## config.mk

```make
export PLATFORM = ihp-sg13g2
export DESIGN_NAME = alu_exec_unit
export DESIGN_NICKNAME = d
export VERILOG_FILES = /design/src/rtl/alu_exec_unit.sv
export SDC_FILE = /design/constraint.sdc
export NUM_CORES = 1
export LEC_CHECK = 0
export BUFFER_PORTS_ARGS = -buffer_cell sg13g2_buf_2
export CORE_MARGIN = 17
export CORE_UTILIZATION = 31
export CTS_CLUSTER_DIAMETER = 120
export DETAILED_ROUTE_END_ITERATION = 10
export SYNTH_ARGS = -nofsm -noshare
export SYNTH_HDL_FRONTEND = slang
export SYNTH_SLANG_ARGS = --single-unit
```

## constraint.sdc

```tcl
create_clock -name clk -period 2.3 [get_ports clk]
set_input_delay 0.115 -clock clk [delete_from_list [all_inputs] [get_ports clk]]
set_output_delay 0.115 -clock clk [all_outputs]
set_load 0.1 [all_outputs]
```

## src/rtl/alu_exec_unit.sv

```systemverilog
// ALU execute unit: registered single-cycle integer ops plus optional iterative mult/div with HI/LO.
// Define ALU_MULDIV_EN to build the MUL/DIV sequencer and the HI/LO registers.
//   state | meaning
//   IDLE  | ready; single-cycle ops complete on the acceptance edge
//   MUL   | shift-add on operand magnitudes, one multiplier bit per cycle
//   DIV   | restoring divide on magnitudes, one quotient bit per cycle
//   FIX   | sign correction, HI/LO write, out_valid
module alu_exec_unit #(
  parameter int WIDTH = 32
) (
  input  logic             clk,
  input  logic             reset,
  input  logic [1:0]       ALUop,
  input  logic [5:0]       funct,
  input  logic [WIDTH-1:0] a,
  input  logic [WIDTH-1:0] b,
  input  logic             in_valid,
  output logic             in_ready,
  output logic [WIDTH-1:0] result,
  output logic             zero,
  output logic             ovf,
  output logic             illegal,
  output logic             out_valid,
  output logic             busy,
  output logic [WIDTH-1:0] hi,
  output logic [WIDTH-1:0] lo
);
  localparam int CW = $clog2(WIDTH + 1);

  logic [WIDTH-1:0] result_q, result_d;
  logic             zero_q, zero_d, ovf_q, ovf_d;
  logic             illegal_q, illegal_d, out_valid_q, out_valid_d;
  logic [WIDTH-1:0] sum, diff, sc_res;
  logic             add_ovf, sub_ovf, sc_ovf, sc_ill, accept;

  assign sum     = a + b;
  assign diff    = a - b;
  assign add_ovf = (a[WIDTH-1] == b[WIDTH-1]) && (sum[WIDTH-1] != a[WIDTH-1]);
  assign sub_ovf = (a[WIDTH-1] != b[WIDTH-1]) && (diff[WIDTH-1] != a[WIDTH-1]);

`ifdef ALU_MULDIV_EN
  typedef enum logic [1:0] {IDLE, MUL, DIV, FIX} state_t;
  state_t             state_q, state_d;
  logic [CW-1:0]      cnt_q, cnt_d;
  logic [2*WIDTH-1:0] acc_q, acc_d, prod_fix;
  logic [WIDTH-1:0]   opnd_q, opnd_d, hi_q, hi_d, lo_q, lo_d;
  logic               neg_res_q, neg_res_d, neg_rem_q, neg_rem_d, is_div_q, is_div_d;
  logic               op_mul, op_div, op_sgn;
  logic [WIDTH-1:0]   mag_a, mag_b, quo_fix, rem_fix, hi_fix, lo_fix;
  logic [WIDTH:0]     mul_sum, div_shift, div_trial;

  assign busy  = (state_q != IDLE);
  assign hi    = hi_q;
  assign lo    = lo_q;
  assign mag_a = (op_sgn && a[WIDTH-1]) ? -a : a;
  assign mag_b = (op_sgn && b[WIDTH-1]) ? -b : b;

  // acc_q holds the partial product, or {remainder, dividend/quotient} when dividing
  assign mul_sum   = {1'b0, acc_q[2*WIDTH-1:WIDTH]} + (acc_q[0] ? {1'b0, opnd_q} : '0);
  assign div_shift = {acc_q[2*WIDTH-1:WIDTH], acc_q[WIDTH-1]};
  assign div_trial = div_shift - {1'b0, opnd_q};

  assign prod_fix = neg_res_q ? -acc_q : acc_q;
  assign quo_fix  = neg_res_q ? -acc_q[WIDTH-1:0] : acc_q[WIDTH-1:0];
  assign rem_fix  = neg_rem_q ? -acc_q[2*WIDTH-1:WIDTH] : acc_q[2*WIDTH-1:WIDTH];
  assign hi_fix   = is_div_q ? rem_fix : prod_fix[2*WIDTH-1:WIDTH];
  assign lo_fix   = is_div_q ? quo_fix : prod_fix[WIDTH-1:0];
`else
  assign busy = 1'b0;
  assign hi   = '0;
  assign lo   = '0;
`endif

  assign in_ready = !busy;
  assign accept   = in_valid && in_ready;

  always_comb begin
    sc_res = '0;
    sc_ovf = 1'b0;
    sc_ill = 1'b0;
`ifdef ALU_MULDIV_EN
    op_mul = 1'b0;
    op_div = 1'b0;
    op_sgn = 1'b0;
`endif
    case (ALUop)
      2'b00: begin sc_res = sum;  sc_ovf = add_ovf; end
      2'b01: begin sc_res = diff; sc_ovf = sub_ovf; end
      2'b11: sc_res = a & b;
      default: begin
        case (funct)
          6'b100000: begin sc_res = sum;  sc_ovf = add_ovf; end
          6'b100001: sc_res = sum;
          6'b100010: begin sc_res = diff; sc_ovf = sub_ovf; end
          6'b100011: sc_res = diff;
          6'b100100: sc_res = a & b;
          6'b100101: sc_res = a | b;
          6'b100110: sc_res = a ^ b;
          6'b100111: sc_res = ~(a | b);
          6'b101010: sc_res = {{(WIDTH-1){1'b0}}, ($signed(a) < $signed(b))};
          6'b101011: sc_res = {{(WIDTH-1){1'b0}}, (a < b)};
`ifdef ALU_MULDIV_EN
          6'b010000: sc_res = hi_q;
          6'b010010: sc_res = lo_q;
          6'b011000: begin op_mul = 1'b1; op_sgn = 1'b1; end
          6'b011001: op_mul = 1'b1;
          6'b011010: begin op_div = 1'b1; op_sgn = 1'b1; end
          6'b011011: op_div = 1'b1;
`endif
          default:   sc_ill = 1'b1;
        endcase
      end
    endcase
  end

  always_comb begin
    result_d    = result_q;
    zero_d      = zero_q;
    ovf_d       = ovf_q;
    illegal_d   = illegal_q;
    out_valid_d = 1'b0;
`ifdef ALU_MULDIV_EN
    state_d   = state_q;
    cnt_d     = cnt_q;
    acc_d     = acc_q;
    opnd_d    = opnd_q;
    hi_d      = hi_q;
    lo_d      = lo_q;
    neg_res_d = neg_res_q;
    neg_rem_d = neg_rem_q;
    is_div_d  = is_div_q;
`endif
    if (accept) begin
`ifdef ALU_MULDIV_EN
      if (op_mul) begin
        state_d   = MUL;
        cnt_d     = CW'(WIDTH);
        acc_d     = {{WIDTH{1'b0}}, mag_b};
        opnd_d    = mag_a;
        neg_res_d = op_sgn && (a[WIDTH-1] ^ b[WIDTH-1]);
        is_div_d  = 1'b0;
      end else if (op_div && (b != '0)) begin
        state_d   = DIV;
        cnt_d     = CW'(WIDTH);
        acc_d     = {{WIDTH{1'b0}}, mag_a};
        opnd_d    = mag_b;
        neg_res_d = op_sgn && (a[WIDTH-1] ^ b[WIDTH-1]);
        neg_rem_d = op_sgn && a[WIDTH-1];
        is_div_d  = 1'b1;
      end else if (op_div) begin
        // divide by zero completes immediately with a fixed, non-trapping answer
        out_valid_d = 1'b1;
        lo_d        = '1;
        hi_d        = a;
        result_d    = '1;
        zero_d      = 1'b0;
        ovf_d       = 1'b0;
        illegal_d   = 1'b0;
      end else
`endif
      begin
        out_valid_d = 1'b1;
        result_d    = sc_res;
        zero_d      = (sc_res == '0);
        ovf_d       = sc_ovf;
        illegal_d   = sc_ill;
      end
    end
`ifdef ALU_MULDIV_EN
    case (state_q)
      MUL: begin
        if (cnt_q == '0) state_d = FIX;
        else begin
          acc_d = {mul_sum, acc_q[WIDTH-1:1]};
          cnt_d = cnt_q - CW'(1);
        end
      end
      DIV: begin
        if (cnt_q == '0) state_d = FIX;
        else begin
          if (!div_trial[WIDTH]) acc_d = {div_trial[WIDTH-1:0], acc_q[WIDTH-2:0], 1'b1};
          else                   acc_d = {div_shift[WIDTH-1:0], acc_q[WIDTH-2:0], 1'b0};
          cnt_d = cnt_q - CW'(1);
        end
      end
      FIX: begin
        state_d     = IDLE;
        hi_d        = hi_fix;
        lo_d        = lo_fix;
        out_valid_d = 1'b1;
        result_d    = lo_fix;
        zero_d      = (lo_fix == '0);
        ovf_d       = 1'b0;
        illegal_d   = 1'b0;
      end
      default: ;
    endcase
`endif
  end

  always_ff @(posedge clk) begin
    if (reset) begin
      result_q    <= '0;
      zero_q      <= 1'b0;
      ovf_q       <= 1'b0;
      illegal_q   <= 1'b0;
      out_valid_q <= 1'b0;
`ifdef ALU_MULDIV_EN
      state_q   <= IDLE;
      cnt_q     <= '0;
      acc_q     <= '0;
      opnd_q    <= '0;
      hi_q      <= '0;
      lo_q      <= '0;
      neg_res_q <= 1'b0;
      neg_rem_q <= 1'b0;
      is_div_q  <= 1'b0;
`endif
    end else begin
      result_q    <= result_d;
      zero_q      <= zero_d;
      ovf_q       <= ovf_d;
      illegal_q   <= illegal_d;
      out_valid_q <= out_valid_d;
`ifdef ALU_MULDIV_EN
      state_q   <= state_d;
      cnt_q     <= cnt_d;
      acc_q     <= acc_d;
      opnd_q    <= opnd_d;
      hi_q      <= hi_d;
      lo_q      <= lo_d;
      neg_res_q <= neg_res_d;
      neg_rem_q <= neg_rem_d;
      is_div_q  <= is_div_d;
`endif
    end
  end

  assign result    = result_q;
  assign zero      = zero_q;
  assign ovf       = ovf_q;
  assign illegal   = illegal_q;
  assign out_valid = out_valid_q;
endmodule

```

==> flow_metrics.py, run 1 <==
metrics = {
    "outcome": {
        "status": "finished with violations",
        "violations": "setup timing",
    },
    "synth": {
        "synth-seq-cells": 36,
        "synthesis.area_um2": 14100,
        "ys.flop_type": "dfrbpq_1",
        "synth_comb_area_leader": "simple AND/OR/NAND/NOR gates",
        "ys_seq_area_share_pct": 12.5,
        "yosysWarnings": 1,
        "synthXorXnorAreaFrac_pct": 8.78,
        "synthCells": 1330,
        "syn_area_per_cell_um2": 10.6,
        "synth-simple-area-share_pct": 36.8,
        "synth_compound_area_share_pct": 26.5,
        "ys_types": 39,
        "synth_mux_area_share_pct": 1.81,
    },
    "global_route": {
        "first_global_vias": 10300,
        "grt_antenna_before_repair": 0,
        "track_usage_pct": 9.26,
        "grt_max_degree": 9,
        "grt_pass1_wl_um": 67700,
        "gr-total-overflow": 0,
    },
    "placed_design": {
        "portBuffers": 110,
        "gp_congestion": 0.531,
        "dp.cells": 1766,
        "hpwl_um": 37700,
        "preCtsSetupSlack_ns": -0.631,
    },
    "worst_setup_path": {
        "critPathMaxStageDelay_ns": 0.23,
        "r2r_setup_slack_ns": 1.79,
        "cp_max_fo": 4,
        "ff2ff_path_depth": 3,
        "crit_top_cell": "a221oi_1",
        "crit_chain": "buf_16 -> nand2b_2 -> a221oi_1 -> nor3_2 -> o21ai_1 -> a21o_1 -> a221oi_1 -> buf_2 -> a221oi_1 -> or3_1 -> a221oi_1 -> o21ai_1 -> buf_1 -> mux2_1 -> a21oi_2 -> nand4_1 -> nor4_2 -> nand4_1 -> nand2_1",
        "critical_path.startpoint": "a[0]",
        "worstReg2RegStart": "result[4]",
        "worstSetupEndpoint": "zero",
        "startpoint_type": "primary input",
        "cp.arrival_ns": 2.72,
        "required_ns": 2.35,
        "end_kind": "flip-flop",
        "crit_type": "in -> reg",
        "slowest_stage": "a221oi_1",
        "timing.rr.end": "result[4]",
    },
    "routing": {
        "vias": 10700,
        "routedWlPerCell_um": 24.6,
        "drc": 0,
        "drtAntennaViolNets": 0,
        "first_iter_violations": 739,
        "firstDrtPassIters": 5,
        "via_per_inst": 5.89,
        "wl_um": 44600,
    },
    "die": {
        "ios": 177,
        "fp-row-count": 55,
        "die-area_um2": 61000,
        "initial_core_util_pct": 31.8,
        "die_h_um": 247,
        "coreArea_um2": 44200,
        "die_x_um": 247,
        "tapCellCount": 0,
    },
    "power_and_ir_drop": {
        "switching_power_uw": 1310,
        "clkPwrFrac_pct": 15.4,
        "leakage_uw": 1.67,
        "switching_share_pct": 42.5,
        "vdd.ir_drop.worst_v": 0.00381,
        "p_comb_share_pct": 54.7,
        "p_int_uw": 1760,
        "pwr-share-seq_pct": 29.9,
        "p_per_area_nw_per_um2": 168,
    },
    "cells_and_area": {
        "final_cell_mix": "buf_1, o21ai_1, buf_2, nor2_1, nand2_1",
        "finalNetCount": 1891,
        "final_layout_size_suffix_gt1_share_pct": 12.7,
        "final_common_cell": "buf_1",
        "fin_util_pct": 41.3,
        "n_fill_cell": 3015,
        "diodes": 0,
        "area_growth_pct": 29.8,
        "final-instance-count-excl-fill": 1818,
    },
    "clock_network": {
        "cts_buffer_depth": 2,
        "cts.clk_slew.worst_paths_ns": 0.03,
        "cts_root_buf": "buf_8",
        "clock_sinks": 36,
        "cts_tree": "done",
        "cts_htree_levels": 3,
        "clk_latency_ns": 0.17,
        "cts_buffers": 9,
    },
    "sta": {
        "setup_tns_ns": -2.01,
        "tightest_slew_ns": 0.353,
        "hold_viol": 0,
        "rsz0062_at_grt": "true",
        "final.min_clock_period_ns": 2.67,
        "finalSetupViolCount": 11,
        "slew_viol_final": 0,
        "finalCritPeriodShare_pct": 116,
        "fmax_mhz": 374,
        "fin_skew_ns": 0,
        "fin_ws_ns": -0.372,
        "drv_fanout": 0,
        "slew_headroom_pct": 85.9,
    },
    "min_path": {
        "hp-class": "in -> reg",
    },
    "flow_run": {
        "drv_cap": 0,
    },
}
## through the flow
| stage | power (uW) | hold WS (ns) | area [um2] |
|---|---|---|---|
| floorplan | 2070 | 0.298 | 14800 |
| global placement | 2480 | 0.293 | 17300 |
| detailed placement | 2510 | 0.300 | 17300 |
| CTS | 3040 | 0.132 | 18100 |
| global route | 3240 | 0.132 | 18300 |
| finish | 3070 | 0.131 | 18300 |
## worst max-delay path, delay by kind of cell
kind	cells	cell delay, ns
buffers and inverters	3	0.30
AO/OA/AOI/OAI	8	1.32
AND/OR/NAND/NOR	7	0.83
multiplexers	1	0.18
## layout make-up
cell class                 count  area [um2]  share of cell area (%)
multi-input combinational   1048       10700                    58.4
inverter                      53         288                    1.58
tie                          102         740                    4.05
timing repair buffer         566        4570                    25.0
clock inverter                 4        21.8                   0.119
sequential                    36        1760                    9.66
clock buffer                   9         212                    1.16
## registers in the layout (all words and copies together) (netlist names)
name       flops
out_valid      1
illegal        1
result        32
ovf            1
zero           1
## worst min path at each step
stage,start,endpoint,slack (ns),depth (start not counted)
2_1_floorplan,reset,ovf,0.30,3
3_3_place_gp,illegal,illegal,0.29,2
3_5_place_dp,result[11],result[11],0.30,2
4_1_cts,reset,out_valid,0.13,2
5_1_grt,reset,out_valid,0.13,2
6_report,reset,out_valid,0.13,2
## kinds of logic (layout without fill, tap and decap cells)
kind of cell / Yosys count / in the layout
XOR/XNOR: 85 / 85
AND/OR/NAND/NOR: 580 / 580
other: 2 / 102
multiplexers: 14 / 14
AO/OA/AOI/OAI: 369 / 369
flip-flops: 36 / 36
buffers and inverters: 244 / 632
## repair_timing
item	CTS	global route
setup buffers	41	10
hold buffers	0	0
gates cloned	0	0
resized for setup	36	24
pin swaps	53	24
setup endpoints to repair	13	17
## per-layer routing
layer / wire, um / GRT usage, % / vias to the layer above
Metal1: - / - / 5412
Metal2: 23100 / 23.3 / 4823
Metal3: 19000 / 14.3 / 463
Metal4: 2480 / 0.384 / 6
Metal5: 36 / 0 / -
## cells in the mapped netlist, drive strengths merged, types with 11 or more instances
| library cell | number | area [um2] |
|---|---|---|
| nand2b | 46 | 423 |
| nor2b | 33 | 299 |
| nand2 | 110 | 806 |
| nor2 | 138 | 1010 |
| dfrbpq | 36 | 1760 |
| a221oi | 44 | 639 |
| inv | 53 | 288 |
| or2 | 20 | 181 |
| and2 | 43 | 390 |
| nand3b | 12 | 152 |
| buf | 191 | 1600 |
| nor4 | 19 | 261 |
| o21ai | 164 | 1490 |
| xnor2 | 48 | 697 |
| nor3 | 60 | 566 |
| a21o | 20 | 254 |
| nand3 | 49 | 445 |
| and3 | 13 | 165 |
| mux2 | 14 | 254 |
| xor2 | 37 | 537 |
| nand4 | 11 | 120 |
| and4 | 12 | 174 |
| a21oi | 117 | 1080 |
| a22oi | 24 | 260 |
## power groups by stage
stage	registers (uW)	logic (uW)	clock network (uW)
after floorplan	1080	990	0
after global placement	925	1550	0
after detailed placement	926	1580	0
after CTS	919	1630	485
after global routing	921	1800	515
final	919	1680	475
Note: power is estimated with default switching activity, not from simulation.
==> run 2: changes to the inputs <==
- PLACE_DENSITY: default -> 0.5
==> run 2 against run 1 <==
Net effect:
- the run still ends with setup timing unresolved
- sequential power hardly changed
- fmax is 3.3% higher
- clock power hardly changed
- worst hold slack better by 0.0023 ns
- first-iteration DRC count is 19% lower
- core utilization is 0.99 points higher
- global-route usage is 0.22 points higher
==> flow_metrics.py, run 2 (same netlist as run 1, synthesis figures left out) <==
metrics = {
    "worst_setup_path": {
        "required_ns": 2.36,
        "worstReg2RegStart": "result[17]",
        "cp_max_fo": 4,
        "cp.arrival_ns": 2.64,
        "startpoint_type": "primary input",
        "ff2ff_path_depth": 3,
        "crit_type": "in -> reg",
        "critical_path.startpoint": "a[0]",
        "end_kind": "flip-flop",
    },
    "cells_and_area": {
        "fin_util_pct": 42.3,
        "final_layout_size_suffix_gt1_share_pct": 13.3,
        "largest_register_ffs": 32,
        "final-instance-count-excl-fill": 1858,
        "final_common_cell": "buf_1",
        "finalNetCount": 1931,
        "diodes": 0,
        "final_cell_mix": "buf_1, o21ai_1, buf_2, nor2_1, nand2_1",
        "area_growth_pct": 33.0,
    },
    "sta": {
        "drv_fanout": 0,
        "tightest_slew_ns": 0.425,
        "hold_viol": 0,
        "finalCritPeriodShare_pct": 112,
        "fin_ws_ns": -0.287,
        "final.min_clock_period_ns": 2.59,
        "rsz0062_at_grt": "true",
        "slew_headroom_pct": 83.0,
        "slew_viol_final": 0,
        "fin_skew_ns": 0,
        "finalSetupViolCount": 10,
        "fmax_mhz": 387,
    },
    "clock_network": {
        "cts_buffer_depth": 2,
        "clock_sinks": 36,
        "cts_tree": "done",
        "clk_latency_ns": 0.17,
        "cts_htree_levels": 3,
        "cts_root_buf": "buf_8",
        "cts.clk_slew.worst_paths_ns": 0.03,
        "cts_buffers": 9,
    },
    "routing": {
        "via_per_inst": 5.64,
        "routedWlPerCell_um": 24.2,
        "firstDrtPassIters": 4,
        "drc": 0,
        "wl_um": 45000,
        "first_iter_violations": 598,
        "drtAntennaViolNets": 0,
        "vias": 10500,
    },
    "die": {
        "fp-row-count": 55,
        "ios": 177,
        "initial_core_util_pct": 31.8,
        "die-area_um2": 61000,
        "die_h_um": 247,
        "tapCellCount": 0,
        "coreArea_um2": 44200,
        "die_x_um": 247,
    },
    "power_and_ir_drop": {
        "p_per_area_nw_per_um2": 166,
        "leakage_uw": 1.65,
        "pwr-share-seq_pct": 29.6,
        "switching_share_pct": 42.0,
        "p_int_uw": 1800,
        "total_power_uw": 3110,
        "switching_power_uw": 1300,
        "clkPwrFrac_pct": 15.2,
        "p_comb_share_pct": 55.2,
        "vdd.ir_drop.worst_v": 0.00344,
    },
    "placed_design": {
        "dp.cells": 1778,
        "preCtsSetupSlack_ns": -0.596,
        "hpwl_um": 37800,
        "portBuffers": 110,
        "gp_congestion": 0.528,
    },
    "outcome": {
        "status": "finished with violations",
        "violations": "setup timing",
    },
    "flow_run": {
        "drv_cap": 0,
    },
    "global_route": {
        "grt_antenna_before_repair": 0,
        "gr-total-overflow": 0,
        "grt_pass1_wl_um": 68600,
        "grt_max_degree": 9,
        "first_global_vias": 10500,
        "track_usage_pct": 9.47,
    },
    "min_path": {
        "min_path_cells": 2,
        "min_from": "reset",
        "hp-class": "in -> reg",
    },
}
## run 2: changes by cell type in the layout (fill, tap and decap cells not counted), moves of 2 or more
cell	before	now
nor2_2	4	7
buf_4	4	10
nor2b_1	33	31
nor2b_2	0	2
buf_1	404	431
buf_8	14	20
nor2_1	134	131
## run 2: power by group through the flow
stage	Clock [uW]	Sequential, uW	Combinational (uW)
floorplan	0	1080	990
global placement	0	926	1590
detailed placement	0	926	1590
CTS	487	919	1660
global route	510	921	1870
finish	473	918	1710
## run 2: metal layers
metal / global-route usage [%] / wire length (um)
Metal4: 0.270 / 1660
Metal2: 23.4 / 23800
Metal5: 0 / 0
Metal3: 15.1 / 19500
## run 2: what timing repair did
item,CTS,global route
hold buffers,0,0
pin swaps,53,64
setup endpoints to repair,11,16
setup buffers,52,24
resized for setup,38,48
cloned,0,0
## run 2: final timing paths
check | endpoint | slack, ns
hold / removal | illegal | 0.13
setup / recovery | zero | -0.29
setup reg to reg | result[17] | 1.78
hold reg to reg | illegal | 0.30
## run 2: critical path: stages
cell and delay [ns]:
buf_16 0.06, nand2b_1 0.11, a221oi_1 0.23, buf_2 0.14, buf_1 0.08, nor3_2 0.04
a21o_1 0.14, buf_1 0.07, nand2_1 0.04, xnor2_1 0.07, a221oi_1 0.18, and4_1 0.19
and4_1 0.18, nand4_1 0.16, nor4_2 0.15, and4_1 0.20, nand4_1 0.14, nor4_1 0.17
nand4_1 0.13, nand2_1 0.05
## run 2: per-stage QoR
| stage | setup TNS (ns) | hold WS (ns) | instance area [um2] |
|---|---|---|---|
| 3_3_place_gp | -4.37 | 0.296 | 17400 |
| 4_1_cts | -1.14 | 0.137 | 18300 |
| 2_1_floorplan | -0.696 | 0.298 | 14800 |
| 6_report | -1.05 | 0.133 | 18700 |
| 3_5_place_dp | -4.86 | 0.297 | 17400 |
| 5_1_grt | -3.34 | 0.151 | 18700 |
## run 2: area by class of cell
cell class | count | area [um2]
Timing Repair Buffer | 606 | 5000
Clock inverter | 4 | 21.8
Tie cell | 102 | 740
Sequential cell | 36 | 1760
Clock buffer | 9 | 212
Multi-Input combinational cell | 1048 | 10700
Inverter | 53 | 288
Fill cell | 3038 | 25500
==> run 3: changes to the inputs <==
- CORE_UTILIZATION: 31 -> 25
- PLACE_DENSITY: 0.5 -> 0.42
==> run 3 against run 2 <==
Net effect:
- die area grew 21%
- register-to-register slack about the same
- core utilization is 8.6 points lower
- combinational power hardly changed
- the flow still finishes with violations (setup timing)
- power grew 0.32%
- clock skew unchanged
- via count hardly changed
- worst hold slack improved by 0.019 ns
- highest routed layer unchanged
- sequential power about the same
- clock-buffer cell count stayed put
==> flow_metrics.py, run 3 (same netlist as run 1, synthesis figures left out) <==
metrics = {
    "clock_network": {
        "cts_root_buf": "buf_8",
        "clk_latency_ns": 0.17,
        "cts.clk_slew.worst_paths_ns": 0.03,
        "clock_sinks": 36,
        "cts_htree_levels": 3,
        "cts_buffer_depth": 2,
        "cts_buffers": 9,
        "cts_tree": "done",
    },
    "die": {
        "die_x_um": 271,
        "die_h_um": 271,
        "fp-row-count": 62,
        "initial_core_util_pct": 25.4,
        "coreArea_um2": 55500,
        "die-area_um2": 73500,
        "ios": 177,
        "tapCellCount": 0,
    },
    "global_route": {
        "grt_pass1_wl_um": 71300,
        "track_usage_pct": 8.25,
        "first_global_vias": 10400,
        "gr-total-overflow": 0,
        "grt_max_degree": 9,
        "grt_antenna_before_repair": 0,
    },
    "cells_and_area": {
        "n_fill_cell": 3964,
        "fin_area_um2": 18700,
        "area_growth_pct": 32.9,
        "diodes": 0,
        "final_common_cell": "buf_1",
        "final_cell_mix": "buf_1, o21ai_1, buf_2, nor2_1, nand2_1",
        "final-instance-count-excl-fill": 1845,
        "multi_input_area_um2": 10700,
        "final_layout_size_suffix_gt1_share_pct": 13.4,
        "fin_util_pct": 33.7,
        "regArea_um2": 1760,
        "largest_register_ffs": 32,
        "finalNetCount": 1918,
    },
    "sta": {
        "hold_viol": 0,
        "final.min_clock_period_ns": 2.61,
        "finalCritPeriodShare_pct": 113,
        "rsz0062_at_grt": "true",
        "fin_ws_ns": -0.307,
        "fmax_mhz": 384,
        "slew_headroom_pct": 85.7,
        "fin_skew_ns": 0,
        "drv_fanout": 0,
        "tightest_slew_ns": 0.359,
        "finalSetupViolCount": 10,
        "hold_ws_ns": 0.152,
        "slew_viol_final": 0,
    },
    "power_and_ir_drop": {
        "switching_power_uw": 1320,
        "p_int_uw": 1800,
        "pwr-share-seq_pct": 29.5,
        "clkPwrFrac_pct": 15.1,
        "switching_share_pct": 42.2,
        "p_comb_share_pct": 55.5,
        "vdd.ir_drop.worst_v": 0.00373,
        "p_per_area_nw_per_um2": 167,
        "leakage_uw": 2.34,
        "total_power_uw": 3120,
    },
    "worst_setup_path": {
        "crit_type": "in -> reg",
        "end_kind": "flip-flop",
        "startpoint_type": "primary input",
        "cp.arrival_ns": 2.66,
        "cp_max_fo": 5,
        "required_ns": 2.36,
    },
    "flow_run": {
        "drv_cap": 0,
    },
    "routing": {
        "drc": 0,
        "drtAntennaViolNets": 0,
        "via_per_inst": 5.68,
        "wl_metal4_um": 1490,
        "firstDrtPassIters": 5,
        "wl_um": 47700,
        "wl_metal3_um": 21200,
        "first_iter_violations": 494,
        "vias": 10500,
        "routedWlPerCell_um": 25.8,
        "metal2_length_um": 25000,
    },
    "outcome": {
        "status": "finished with violations",
        "violations": "setup timing",
    },
    "placed_design": {
        "placed_area_um2": 17500,
        "gp_congestion": 0.540,
        "dp.cells": 1783,
        "hpwl_um": 40500,
        "portBuffers": 110,
    },
    "min_path": {
        "hp-class": "in -> reg",
    },
}
==> run 3: layer usage <==
layer / global-route usage [%] / part of all wire, %
Metal2: 19.9 / 52
Metal3: 13.7 / 44
Metal4: 0.0117 / 3.1
Metal5: 0 / 0
==> run 3: per-stage QoR <==
step	setup WS, ns	TNS [ns]
6_report	-0.307	-1.74
5_1_grt	-0.500	-3.88
4_1_cts	-0.239	-1.13
3_5_place_dp	-0.692	-4.97
3_3_place_gp	-0.657	-4.46
2_1_floorplan	-0.193	-0.696
==> run 3: area by class of cell <==
type,count,share of cell area (%)
repair buffers,593,26.7
multi-input cells,1048,57.1
clock buffers,9,1.14
inverters,53,1.54
flip-flops and latches,36,9.44
tie cells,102,3.96
clock inverters,4,0.116
==> run 3: what timing repair did <==
action                                  4_1_cts  5_1_grt
resized for setup                            50       36
hold buffers                                  0        0
pin swaps                                    67       57
setup buffers                                35       19
endpoints found under the setup margin       11       16
==> run 3: path summary, 6_finish.rpt <==
path                            startpoint    endpoint  slack [ns]  depth (start not counted)
worst max register to register  result[17]  result[17]        1.78                          3
worst min register to register  result[13]  result[13]        0.30                          2
worst min-delay path                 reset  result[27]        0.15                          2
worst max-delay path                  a[0]        zero       -0.31                         19
==> run 3: critical path, cell delays in order <==
cell	delay [ns]
buf_16	0.06
nand2b_1	0.09
a221oi_1	0.21
nor3_2	0.07
o21ai_1	0.09
buf_2	0.12
a21oi_2	0.09
or4_1	0.27
a221oi_1	0.25
or3_1	0.15
a221oi_1	0.11
o21ai_1	0.16
buf_1	0.11
mux2_1	0.16
nor4_2	0.17
nand4_1	0.16
nor4_2	0.12
nand4_1	0.11
nand2_1	0.05
==> run 3: power by group through the flow <==
| stage | sequential [uW] | combinational [uW] | clock (uW) |
|---|---|---|---|
| after detailed placement | 926 | 1620 | 0 |
| final | 919 | 1730 | 469 |
| after floorplan | 1080 | 990 | 0 |
| after global routing | 922 | 1880 | 515 |
| after global placement | 926 | 1620 | 0 |
| after CTS | 920 | 1690 | 484 |
